--- config.mk ---
export PLATFORM = asap7
export DESIGN_NAME = pwm_from_count
export DESIGN_NICKNAME = d
export VERILOG_FILES = /design/src/rtl/pwm_from_count.sv
export SDC_FILE = /design/constraint.sdc
export NUM_CORES = 1
export LEC_CHECK = 0
export BUFFER_PORTS_ARGS = -buffer_cell BUFx2_ASAP7_75t_R
export CAP_MARGIN = 10
export CORE_ASPECT_RATIO = 1.4
export CORE_UTILIZATION = 56
export CORNER = WC
export CTS_BUF_LIST = BUFx16f_ASAP7_75t_R
export DETAILED_ROUTE_END_ITERATION = 8
export PLACE_DENSITY = 0.81
export SYNTH_ARGS = -nofsm -noshare
export SYNTH_HDL_FRONTEND = slang
export SYNTH_SLANG_ARGS = --single-unit
--- constraint.sdc ---
# times in ps, capacitances in fF
create_clock -name clk -period 550 [get_ports clk]
set_input_delay 110 -clock clk [delete_from_list [all_inputs] [get_ports clk]]
set_output_delay 110 -clock clk [all_outputs]
set_load 2 [all_outputs]
--- src/rtl/pwm_from_count.sv ---
// PWM generator driven by an upstream 4-bit counter. It also marks wraps with a pulse and counts them,
// flags count discontinuities, and double-buffers duty updates so a new duty takes effect only at a wrap.
module pwm_from_count (
  input  logic       clk,
  input  logic       reset,
  input  logic [3:0] count_in,
  input  logic       enable,
  input  logic [3:0] duty_in,
  input  logic       duty_wr,
  input  logic       clear_flags,
  output logic       pwm_out,
  output logic       period_done,
  output logic       duty_pending,
  output logic       jump_flag,
  output logic [7:0] period_cnt
);

  logic [3:0] prev_cnt_q;
  logic       prev_valid_q;
  logic [3:0] pend_duty_q, pend_duty_d;
  logic [3:0] act_duty_q,  act_duty_d;
  logic       pending_q,   pending_d;
  logic       pwm_q,       pwm_d;
  logic       done_q,      done_d;
  logic       jump_q,      jump_d;
  logic [7:0] pcnt_q,      pcnt_d;

  logic is_step, is_hold, is_jump, is_wrap;

  always_comb begin
    is_step = prev_valid_q && (count_in == prev_cnt_q + 4'd1);
    is_hold = prev_valid_q && (count_in == prev_cnt_q);
    is_jump = prev_valid_q && !is_step && !is_hold;
    is_wrap = is_step && (prev_cnt_q == 4'd15);
  end

  always_comb begin
    pwm_d  = enable && (count_in < act_duty_q);
    done_d = is_wrap;

    // An event in the same cycle as clear_flags overrides the clear.
    jump_d = jump_q;
    if (is_jump)
      jump_d = 1'b1;
    else if (clear_flags)
      jump_d = 1'b0;

    pcnt_d = pcnt_q;
    if (is_wrap)
      pcnt_d = clear_flags ? 8'd1 : pcnt_q + 8'd1;
    else if (clear_flags)
      pcnt_d = '0;

    act_duty_d  = act_duty_q;
    pend_duty_d = pend_duty_q;
    pending_d   = pending_q;
    if (is_wrap && pending_q)
      act_duty_d = pend_duty_q;
    // A write coinciding with a wrap is kept pending for the following wrap.
    if (duty_wr) begin
      pend_duty_d = duty_in;
      pending_d   = 1'b1;
    end else if (is_wrap) begin
      pending_d   = 1'b0;
    end
  end

  always_ff @(posedge clk or posedge reset) begin
    if (reset) begin
      prev_cnt_q   <= '0;
      prev_valid_q <= 1'b0;
      pend_duty_q  <= '0;
      act_duty_q   <= '0;
      pending_q    <= 1'b0;
      pwm_q        <= 1'b0;
      done_q       <= 1'b0;
      jump_q       <= 1'b0;
      pcnt_q       <= '0;
    end else begin
      prev_cnt_q   <= count_in;
      prev_valid_q <= 1'b1;
      pend_duty_q  <= pend_duty_d;
      act_duty_q   <= act_duty_d;
      pending_q    <= pending_d;
      pwm_q        <= pwm_d;
      done_q       <= done_d;
      jump_q       <= jump_d;
      pcnt_q       <= pcnt_d;
    end
  end

  assign pwm_out      = pwm_q;
  assign period_done  = done_q;
  assign duty_pending = pending_q;
  assign jump_flag    = jump_q;
  assign period_cnt   = pcnt_q;

endmodule
=== Word-level counts from Yosys, hierarchy flattened ===
Cells that the tools add are included.

* Bits of input ports: 13
* Logic and storage cells: 34
* Register bits: 25

* Equality and inequality tests: 3
* Mux-type cells: 7
* Add/subtract/negate cells: 2
* Magnitude comparators: 1
* Reduce and logical (&&, ||, !) cells: 12

{| class="wikitable"
|+ Operators with widths
! kind !! number
|-
| 2-to-1 mux 8 bit || 3
|-
| adder 8 x 1 -> 8 bit, second input constant || 1
|-
| equality test 4 bit || 2
|-
| logical AND 1 bit || 7
|-
| nonzero test 2 bit || 3
|-
| adder 4 x 1 -> 4 bit, second input constant || 1
|-
| equality test 4 bit, second input constant || 1
|-
| < comparator 4 bit || 1
|-
| 2-to-1 mux 1 bit || 4
|-
| zero test 1 bit || 2
|}

=== Depth between registers and ports, before layout ===
Gate-level depths: netlist of the first run.

* Depth after elaboration: 7
* Depth in mapped cells: 7
* Depth with buffers taken out: 5

=== Worst setup path after synthesis of the first run ===
Ideal clock, no wire load.

* Kind: register -> register
* From: register prev_cnt_q[2]
* To: register pcnt_q[2] (netlist: period_cnt[2])
* Required time: 517.0 ps
* Setup slack: 120.9 ps
* Clock period less this slack: 429.1 ps
* Data arrival time: 396.1 ps
* Stages on the path, launching flop included: 8
* Library setup time: 33.0 ps
* Cells stage by stage: DFFASRHQNx1 OR3x1 OR5x1 BUFx6f NOR3x1 AO21x1 OA211x2 BUFx3

* Word-level cells in the longest chain between the ends: 5
* Elaborated cells on any way between the ends: 7
* Those cells by class: add/sub: 1; eq/ne: 2; mux: 1; reduce/logical: 3

{| class="wikitable"
|+ RTL lines
! element !! line !! source
|-
| start: declaration || 18 || <nowiki>logic [3:0] prev_cnt_q;</nowiki>
|-
| start signal: assignment || 80 || <nowiki>prev_cnt_q <= count_in;</nowiki>
|-
| adder 4 x 1 -> 4 bit || 31 || <nowiki>is_step = prev_valid_q && (count_in == prev_cnt_q + 4'd1);</nowiki>
|-
| equality test 4 bit || 31 ||
|-
| logical AND 1 bit || 31 ||
|-
| logical AND 1 bit * || 34 || <nowiki>is_wrap = is_step && (prev_cnt_q == 4'd15);</nowiki>
|-
| 2-to-1 mux 8 bit or nonzero test 2 bit (tied branches) || -- ||
|-
| end signal: assignment || 88 || <nowiki>pcnt_q <= pcnt_d;</nowiki>
|-
| end: declaration || 26 || <nowiki>logic [7:0] pcnt_q, pcnt_d;</nowiki>
|}

Every way passes the cells marked *; elsewhere a longest branch is shown, timed or not.
A chain may end at the register's enable or synchronous reset.

=== Worst setup path in the final report of the first run ===
* From: register prev_cnt_q[0]
* To: register jump_q (netlist: jump_flag)

* Word-level cells in the longest chain between the ends: 7
* Elaborated cells on any way between the ends: 11
* Those cells by class: add/sub: 1; eq/ne: 2; mux: 1; reduce/logical: 7

{| class="wikitable"
|+ RTL lines
! element !! line !! source
|-
| adder 4 x 1 -> 4 bit || 31 ||
|-
| equality test 4 bit || 31 ||
|-
| logical AND 1 bit || 31 ||
|-
| zero test 1 bit || 33 || <nowiki>is_jump = prev_valid_q && !is_step && !is_hold;</nowiki>
|-
| logical AND 1 bit || 33 ||
|-
| logical AND 1 bit * || 33 ||
|-
| 2-to-1 mux 1 bit or nonzero test 2 bit (tied branches) || -- ||
|-
| end signal: assignment || 87 || <nowiki>jump_q <= jump_d;</nowiki>
|-
| end: declaration || 25 || <nowiki>logic jump_q, jump_d;</nowiki>
|}

Marked as above.

==> run summary, run 1 <==
WS Path Type: register to register
Main area contributors after synthesis: DFFASRHQNx1, INVx1, NOR3x1, AND3x1, AO21x1
Core Region: 32.81 µm²
DRC: 0
Post-CTS setup buffer count: 0
Final wirelength: 317 µm
Vias per cell: 5.596
Clock input transition at the sequential cells of the worst setup and hold paths: 16 ps
Worst VDD drop: 0.002425 V
Clk root buf: BUFx16f
Grt ovf: 0
Port bufs: 24
Mapped Area: 19.11 µm²
Antenna Nets Post-Route: 0
Fillers: 171
I/O pin count: 25
Syn Inst Count: 124
Initial core utilization: 58.27%
Ys Warns: 1
Sequential area share after synthesis: 49.58%
CTS Buffer Depth: 2
Leakage: 228.9 nW
Max_cap viols: 0
Clock period minus worst slack: 471.5 ps
First-pass GRT wire length: 528 µm
Worst hold-check path type: input port to register
Die height: 8.912 µm
CTS H-Tree Depth: 1
Largest net degree at the start of global routing: 16
CP max FO: 9
Cts bufs inserted: 3
Hpwl dp: 250.2 µm
# setup viols final: 0
Number of global-route vias before repair: 1214
Leading area contributor after synthesis: DFFASRHQNx1
Area Overhead vs Synth: 25.25%
First-pass DRT Iterations: 2
M3 Wirelength: 175 µm
Worst-skew pair later-pin latency: 51 ps
Count of cell types in the netlist: 31
Overall Power: 0.00008956 W
Avg Inst Size Synth: 0.1541 µm²
Slew Limit Fails: 0
PostCTS Resize Cnt: 0
Share of cells above drive strength 1: 31.79%
Row Count: 25
Tcrit/Tclk final: 85.73%
# diodes: 0
RSZ-0062 raised after global routing: no
Final Hold Slack: 68.77 ps
CTS tree: done
Pwr Density: 3741 mW/mm²
Yosys top cell area share: 49.58%
Synthesis-stage register bit count: 25
CTS Hold Bufs: 0
M2 WL: 98 µm
Final hold violation count: 0
Worst slew pin tran: 135.9 ps
WL/cell: 1.422 µm
CP Data Required Time: 569 ps
Vias post-DR: 1248
Post-layout net count: 187
Peak Freq: 2121 MHz
CP arrival: 490 ps
Status: completed
Clock Skew: 2.241 ps
Top routing layer used: M5
Worst rel slew slack: 57.55%
Placer Congestion: 0.5063
Die W: 6.937 µm
Iter 0 DRT Violations: 34
Length of routed M4 wiring: 27 µm
Clock tree sinks: 25
GRT Resource Usage Total: 6.634%
Total negative slack: 0 ps
CP Capture Type: register
Die area: 61.82 µm²
Setup crit start kind: register
==> kinds of logic after synthesis <==
logic type | Yosys count | share of synthesized area (%)
and+or+nand+nor | 42 | 22.35
buffers and inverters | 25 | 7.628
DFF | 25 | 49.58
AOI/OAI and AO/OA | 24 | 14.80
xor gates and xnor gates | 4 | 3.356
adders and majority gates | 3 | 2.059
other | 1 | 0.2288
==> path summary, 6_finish.rpt <==
kind | end | from | slack, ps | cells past startpoint
max in group asynchronous | pend_duty_q[0] | reset | 334 | 3
min reg2reg | act_duty_q[3] | act_duty_q[3] | 84 | 1
max reg2reg | jump_flag | prev_cnt_q[0] | 78 | 6
min | prev_cnt_q[3] | count_in[3] | 69 | 1
max | jump_flag | prev_cnt_q[0] | 78 | 6
min in group asynchronous | period_cnt[6] | reset | 93 | 2
==> flip-flops by register name (all words and copies together), names as in the netlist <==
name / count
pwm_out: 1
period_cnt: 8
prev_cnt_q: 4
pend_duty_q: 4
duty_pending: 1
prev_valid_q: 1
period_done: 1
jump_flag: 1
act_duty_q: 4
==> per-stage QoR <==
| stage | worst slack (ps) | cell area, µm² | util [%] | std cells |
|---|---|---|---|---|
| floorplan | 120.9 | 20.21 | - | 149 |
| global placement | 72.99 | 22.93 | 69.91 | 219 |
| detailed placement | 66.86 | 22.93 | 69.91 | 219 |
| CTS | 78.52 | 23.94 | 72.98 | 223 |
| global route | 63.82 | 23.94 | 72.98 | 223 |
| finish | 78.49 | 23.94 | 72.98 | 223 |
==> cells in the mapped netlist <==
cell type / n
NOR3x1: 4
OA211x2: 3
AO31x2: 2
AOI211x1: 1
BUFx3: 3
OR2x2: 4
DFFASRHQNx1: 25
OR4x1: 1
XOR2x2: 3
NAND2x2: 1
OA21x2: 5
BUFx6f: 2
AO21x1: 6
AND4x2: 1
OAI21x1: 2
NOR2x1: 6
NAND2x1: 6
AOI21x1: 4
OR2x4: 1
INVx1: 19
OR5x1: 1
MAJx2: 3
NAND3x1: 1
AND3x2: 1
TIEHIx1: 1
XNOR2x2: 1
AO21x2: 1
OR3x1: 6
AND5x1: 2
BUFx2: 1
AND3x1: 7
==> worst max-delay path, stage by stage (launching register included) <==
cell         delay (ps)
DFFASRHQNx1         129
OR3x1                68
AND4x2               38
OR3x1                84
BUFx2                64
AOI211x1             25
AO21x1               29
==> layout by cell type (no fill, tap or decap), drive strengths merged <==
cell type | synthesis | final
DFFASRHQN | 25 | 25
AND4 | 1 | 1
OR2 | 5 | 5
NAND3 | 1 | 1
XNOR2 | 1 | 1
NAND2 | 7 | 7
OR3 | 6 | 6
MAJ | 3 | 3
OA211 | 3 | 3
NOR2 | 6 | 6
AOI211 | 1 | 1
XOR2 | 3 | 3
OA21 | 5 | 5
AND3 | 8 | 8
AO31 | 2 | 2
OAI21 | 2 | 2
OR5 | 1 | 1
AND5 | 2 | 2
AOI21 | 4 | 4
TIEHI | 1 | 26
BUF | 6 | 29
INV | 19 | 20
AO21 | 7 | 7
NOR3 | 4 | 4
OR4 | 1 | 1
==> per-layer routing <==
metal  vias to the layer above  global-route usage, %
M7                           -                      0
M6                           0                      0
M5                           0                  2.806
M4                          18                  2.114
M3                          73                  15.17
M2                         675                  11.91
M1                         482                      -
==> power breakdown <==
part	internal, W	leakage, nW	switching, W
Sequential	0.0000329	59.6	0.00000147
Combinational	0.00000465	148	0.00000644
Clock	0.0000298	21.6	0.0000141
==> final cells by class <==
class / instances / area (µm²) / area share [%]
timing repair buffer: 26 / 1.895 / 7.917
clock buffer: 3 / 0.9623 / 4.019
clock inverter: 1 / 0.04374 / 0.1827
tie: 26 / 1.137 / 4.750
inverter: 19 / 0.8311 / 3.471
tap: 50 / 1.458 / 6.090
multi-input combinational: 73 / 8.136 / 33.98
sequential: 25 / 9.477 / 39.59
Note: power is estimated with default switching activity, not from simulation.
==> run 2: changes to the inputs <==
==> config.mk (replaced) <==
export PLATFORM = asap7
export DESIGN_NAME = pwm_from_count
export DESIGN_NICKNAME = d
export VERILOG_FILES = /design/src/rtl/pwm_from_count.sv
export SDC_FILE = /design/constraint.sdc
export NUM_CORES = 1
export LEC_CHECK = 0
export CAP_MARGIN = 10
export CORE_ASPECT_RATIO = 1.4
export CORE_UTILIZATION = 61
export CORNER = WC
export CTS_BUF_LIST = BUFx16f_ASAP7_75t_R
export DETAILED_ROUTE_END_ITERATION = 8
export DONT_BUFFER_PORTS = 1
export PLACE_DENSITY = 0.79
export SYNTH_ARGS = -nofsm -noshare
export SYNTH_HDL_FRONTEND = slang
export SYNTH_SLANG_ARGS = --single-unit
==> run 2 against run 1 <==
  * Clock skew increased by 0.26 ps
  * Critical path type unchanged
  * Worst setup slack worse by 4.6 ps
  * Power decreased by 2.4%
  * Via count down 7.1%
  * Die area down 6.1%
  * Sequential cell count unchanged
  * Hold slack lost 34 ps
  * Highest routed layer unchanged
  * Cell count shrank 12%
  * Combinational power shrank 19%
  * Critical path depth fell by 1
  * Register-to-register slack lost 5 ps
  * Clock power about the same
==> run summary, run 2 (synthesis gave the netlist of run 1 again) <==
Final WS setup: 73.92 ps (was 78.49 ps)
Leakage: 192.8 nW (was 228.9 nW)
Vias per cell: 5.918 (was 5.596)
Clock period minus worst slack: 476.1 ps (was 471.5 ps)
Placer Congestion: 0.5053 (was 0.5063)
Final hold violation count: 0 (unchanged)
Initial core utilization: 62.79% (was 58.27%)
Max_cap viols: 0 (unchanged)
Antenna Nets Post-Route: 0 (unchanged)
Tcrit/Tclk final: 86.56% (was 85.73%)
Clock input transition at the sequential cells of the worst setup and hold paths: 16 ps (about the same)
Post-CTS setup buffer count: 0 (unchanged)
First-pass DRT Iterations: 3 (was 2)
Final Hold Slack: 35.25 ps (was 68.77 ps)
Worst VDD drop: 0.002258 V (was 0.002425 V)
Port bufs: 0 (was 24)
Worst Reg-to-Reg Cells: 5 (was 6)
CTS tree: done (unchanged)
Crit-path cells: OR3x1 -> NOR3x1 -> OR3x1 -> AND5x1 -> AO21x2 (was OR3x1 -> AND4x2 -> OR3x1 -> BUFx2 -> AOI211x1 -> AO21x1)
Worst path slowest cell: DFFASRHQNx1 (unchanged)
Commonest non-fill, non-tap cell in the layout: TIEHIx1
Vias post-DR: 1160 (was 1248)
Levels on crit path: 5 (was 6)
CTS Buffer Depth: 2 (unchanged)
CTS H-Tree Depth: 1 (unchanged)
Core Region: 30.44 µm² (was 32.81 µm²)
Post-layout net count: 162 (was 187)
Grt ovf: 0 (unchanged)
Pwr Density: 3963 mW/mm² (was 3741 mW/mm²)
CP Capture Type: register (unchanged)
Worst slew pin tran: 180.4 ps (was 135.9 ps)
Overall Power: 0.00008742 W (was 0.00008956 W)
I/O pin count: 25 (unchanged)
Iter 0 DRT Violations: 15 (was 34)
WL/cell: 1.566 µm (was 1.422 µm)
DRC: 0 (unchanged)
CTS Hold Bufs: 0 (unchanged)
Setup crit start kind: register (unchanged)
Finished Core Util: 72.46% (was 72.98%)
Hpwl dp: 246 µm (was 250.2 µm)
Critical path's top delay family: simple AND/OR/NAND/NOR gates (unchanged)
Slew Limit Fails: 0 (unchanged)
DP Worst Slack: 79.01 ps (was 66.86 ps)
Worst-skew pair later-pin latency: 51 ps (about the same)
Status: completed (unchanged)
GRT Resource Usage Total: 7.114% (was 6.634%)
CP arrival: 498 ps (was 490 ps)
Peak Freq: 2100 MHz (was 2121 MHz)
Share of cells above drive strength 1: 20.27% (was 31.79%)
Die area: 58.03 µm² (was 61.82 µm²)
CP max FO: 14 (was 9)
# setup viols final: 0 (unchanged)
Hold path cells: 0 (was 1)
Die height: 8.622 µm (was 8.912 µm)
Bufs and invs on worst path: 0 (was 1)
Worst rel slew slack: 43.63% (was 57.55%)
Total negative slack: 0 ps (unchanged)
Clock tree sinks: 25 (unchanged)
Clock Skew: 2.500 ps (was 2.241 ps)
RSZ-0062 raised after global routing: no (unchanged)
Slowest stage delay, CP: 128 ps (was 129 ps)
Worst path most repeated cell: OR3x1 (unchanged)
Max reg flops: 8 (unchanged)
CP Data Required Time: 572 ps (was 569 ps)
Area Overhead vs Synth: 15.41% (was 25.25%)
# diodes: 0 (unchanged)
First-pass GRT wire length: 528 µm (unchanged)
Cts bufs inserted: 3 (unchanged)
Worst hold-check path type: input port to register (unchanged)
Largest net degree at the start of global routing: 15 (was 16)
PostCTS Resize Cnt: 0 (unchanged)
Final wirelength: 307 µm (was 317 µm)
WS Path Type: register to register (unchanged)
Row Count: 24 (was 25)
Most frequent cells in the layout: TIEHIx1, DFFASRHQNx1, INVx1 (was TIEHIx1, BUFx2, DFFASRHQNx1)
Clk root buf: BUFx16f (unchanged)
Number of global-route vias before repair: 1191 (was 1214)
Die W: 6.730 µm (was 6.937 µm)
-- run 2: cell count changes in the layout (fill, tap and decap cells not counted) --
cell,change
BUFx2,-25
-- run 2: worst paths after layout --
| path | startpoint | slack (ps) | to |
|---|---|---|---|
| worst max-delay path | prev_cnt_q[0] | 74 | period_cnt[6] |
| worst min register to register | act_duty_q[0] | 84 | act_duty_q[0] |
| max in group asynchronous | reset | 357 | prev_cnt_q[3] |
| worst max register to register | prev_cnt_q[0] | 74 | period_cnt[6] |
| min in group asynchronous | reset | 71 | period_cnt[1] |
| worst min-delay path | count_in[1] | 35 | prev_cnt_q[1] |
-- run 2: metal layers --
metal	up-vias	wire length, µm	track usage (%)
M1	432	-	-
M2	638	97	13.65
M3	66	164	14.92
M4	24	24	2.189
M5	0	20	3.770
M6	0	0	0
M7	-	0	0
-- run 2: report_power, final --
part	internal (W)	leakage, nW	switching, W
Sequential	0.0000329	59.6	0.00000142
Combinational	0.00000341	112	0.00000551
Clock	0.0000298	21.6	0.0000142
Total	0.0000661	193	0.0000211
-- run 2: area by class of cell --
type,count,area [µm²]
tap,48,1.400
sequential,25,9.477
multi-input combinational,73,8.136
clock inverter,1,0.04374
tie,26,1.137
fill,150,8.384
timing repair buffer,1,0.07290
clock buffer,3,0.9623
inverter,19,0.8311
-- run 2: per-stage QoR --
stage,area [µm²],cells
3_3_place_gp,21.05,192
5_1_grt,22.06,196
6_report,22.06,196
2_1_floorplan,20.21,149
4_1_cts,22.06,196
3_5_place_dp,21.05,192
-- run 2: worst register-to-register path, stage by stage (launching register included) --
cell and delay (ps):
DFFASRHQNx1 128, OR3x1 70, NOR3x1 34, OR3x1 104, AND5x1 83, AO21x2 27
==> run 3: changes to the inputs <==
==> constraint.sdc (replaced) <==
# times in ps, capacitances in fF
create_clock -name clk -period 462 [get_ports clk]
set_input_delay 92.4 -clock clk [delete_from_list [all_inputs] [get_ports clk]]
set_output_delay 92.4 -clock clk [all_outputs]
set_load 2 [all_outputs]
==> run 3 against run 2 <==
  * First-iteration DRC count up 40%
  * Power grew 20%
  * Largest power group unchanged
  * Highest routed layer unchanged
  * Clock-buffer cell count did not move
  * Critical endpoint unchanged
  * Sequential cell count is the same
==> run summary, run 3 (synthesis gave the netlist of run 1 again) <==
First-pass GRT wire length: 531 µm (was 528 µm)
Core Region: 30.44 µm² (unchanged)
CTS Buffer Depth: 2 (unchanged)
Reg-to-reg critical path startpoint: prev_cnt_q[0] (unchanged)
Clock tree sinks: 25 (unchanged)
# setup viols final: 0 (unchanged)
Max reg flops: 8 (unchanged)
Clock input transition at the sequential cells of the worst setup and hold paths: 17 ps (was 16 ps)
Leakage: 200.3 nW (was 192.8 nW)
Register-to-Register Setup Slack: 30 ps (was 74 ps)
CP Data Required Time: 485 ps (was 572 ps)
Status: completed (unchanged)
Worst Reg-to-Reg Cells: 5 (unchanged)
GRT Resource Usage Total: 7.194% (was 7.114%)
Vias per cell: 5.905 (was 5.918)
Grt ovf: 0 (unchanged)
Post-CTS setup buffer count: 0 (unchanged)
Max_cap viols: 0 (unchanged)
Die height: 8.622 µm (unchanged)
PostCTS Resize Cnt: 0 (unchanged)
Critical Path End: period_cnt[6] (unchanged)
Hpwl dp: 257.1 µm (was 246 µm)
Antenna Nets Post-Route: 0 (unchanged)
Slew Limit Fails: 0 (unchanged)
Area Overhead vs Synth: 17.32% (was 15.41%)
Number of global-route vias before repair: 1211 (was 1191)
Most frequent cells in the layout: TIEHIx1, DFFASRHQNx1, INVx1 (unchanged)
Row Count: 24 (unchanged)
First-pass DRT Iterations: 2 (was 3)
Die area: 58.03 µm² (unchanged)
Fillers: 134 (was 150)
Cts bufs inserted: 3 (unchanged)
RSZ-0062 raised after global routing: no (unchanged)
Vias post-DR: 1181 (was 1160)
CP Capture Type: register (unchanged)
CTS tree: done (unchanged)
Post-layout net count: 166 (was 162)
Clk root buf: BUFx16f (unchanged)
Reg-to-Reg End: period_cnt[6] (unchanged)
Placer Congestion: 0.5089 (was 0.5053)
Port bufs: 0 (unchanged)
CP arrival: 455 ps (was 498 ps)
CTS Hold Bufs: 0 (unchanged)
Iter 0 DRT Violations: 21 (was 15)
Setup crit start kind: register (unchanged)
Worst-skew pair later-pin latency: 52 ps (was 51 ps)
Tcrit/Tclk final: 93.41% (was 86.56%)
WS Path Type: register to register (unchanged)
Final wirelength: 313 µm (was 307 µm)
Total negative slack: 0 ps (unchanged)
Worst slew pin tran: 153.5 ps (was 180.4 ps)
Clock period minus worst slack: 431.6 ps (was 476.1 ps)
Initial core utilization: 62.79% (unchanged)
CTS H-Tree Depth: 1 (unchanged)
Worst rel slew slack: 52.03% (was 43.63%)
WL/cell: 1.565 µm (was 1.566 µm)
Die W: 6.730 µm (unchanged)
Share of cells above drive strength 1: 22.37% (was 20.27%)
Final hold violation count: 0 (unchanged)
I/O pin count: 25 (unchanged)
Peak Freq: 2317 MHz (was 2100 MHz)
# diodes: 0 (unchanged)
Pwr Density: 4691 mW/mm² (was 3963 mW/mm²)
Clock Skew: 2.713 ps (was 2.500 ps)
Worst VDD drop: 0.002897 V (was 0.002258 V)
CP max FO: 7 (was 14)
Worst hold-check path type: input port to register (unchanged)
DRC: 0 (unchanged)
Setup crit start: prev_cnt_q[0] (unchanged)
Largest net degree at the start of global routing: 15 (unchanged)
Commonest non-fill, non-tap cell in the layout: TIEHIx1 (unchanged)
Overall Power: 0.0001052 W (was 0.00008742 W)
run 3: changes by cell type in the layout (fill, tap and decap cells not counted):
| cell | change |
|---|---|
| BUFx6f | +1 |
| BUFx2 | +3 |
run 3: power breakdown:
part | total (W) | internal (W) | switching, W | leakage, nW
clock network | 0.0000528 | 0.0000355 | 0.0000173 | 21.6
registers | 0.0000406 | 0.0000391 | 0.00000145 | 59.6
logic | 0.0000117 | 0.00000470 | 0.00000689 | 119
total | 0.000105 | 0.0000793 | 0.0000257 | 200
run 3: worst min path at each step:
stage / from / end / slack [ps] / cells past startpoint
2_1_floorplan: count_in[0] / prev_cnt_q[0] / 74 / 0
3_3_place_gp: count_in[1] / prev_cnt_q[1] / 74 / 0
3_5_place_dp: count_in[1] / prev_cnt_q[1] / 74 / 0
4_1_cts: count_in[1] / prev_cnt_q[1] / 18 / 0
5_1_grt: count_in[1] / prev_cnt_q[1] / 15 / 0
6_report: count_in[2] / prev_cnt_q[2] / 17 / 0
run 3: final cells by class:
| type | count | area [µm²] | area share [%] |
|---|---|---|---|
| Tap cell | 48 | 1.400 | 6.242 |
| Multi-Input combinational cell | 73 | 8.136 | 36.28 |
| Sequential cell | 25 | 9.477 | 42.26 |
| Inverter | 19 | 0.8311 | 3.706 |
| Tie cell | 26 | 1.137 | 5.072 |
| Clock inverter | 1 | 0.04374 | 0.1951 |
| Timing Repair Buffer | 5 | 0.4374 | 1.951 |
| Clock buffer | 3 | 0.9623 | 4.291 |
run 3: critical path, cell delays in order, from the launching register on:
cell and delay (ps):
DFFASRHQNx1 109, BUFx2 52, OR5x1 104, NOR3x1 43, AND5x1 67, AO21x2 27
run 3: through the flow:
stage,utilization [%],area [µm²],hold WS (ps),setup WS [ps],cells
6_report,73.66,22.42,16.95,30.44,200
5_1_grt,73.66,22.42,15.12,19.81,200
4_1_cts,73.66,22.42,17.67,29.91,200
3_5_place_dp,70.35,21.42,73.74,31.50,196
3_3_place_gp,70.35,21.42,73.74,40.39,196
2_1_floorplan,-,20.21,73.54,32.89,149
run 3: layer usage:
metal / global-route usage [%] / wire (µm) / up-vias
M5: 2.774 / 14 / 0
M1: - / - / 440
M6: 0 / 0 / 0
M2: 14.18 / 99 / 660
M7: 0 / 0 / -
M4: 2.415 / 24 / 18
M3: 15.45 / 175 / 63
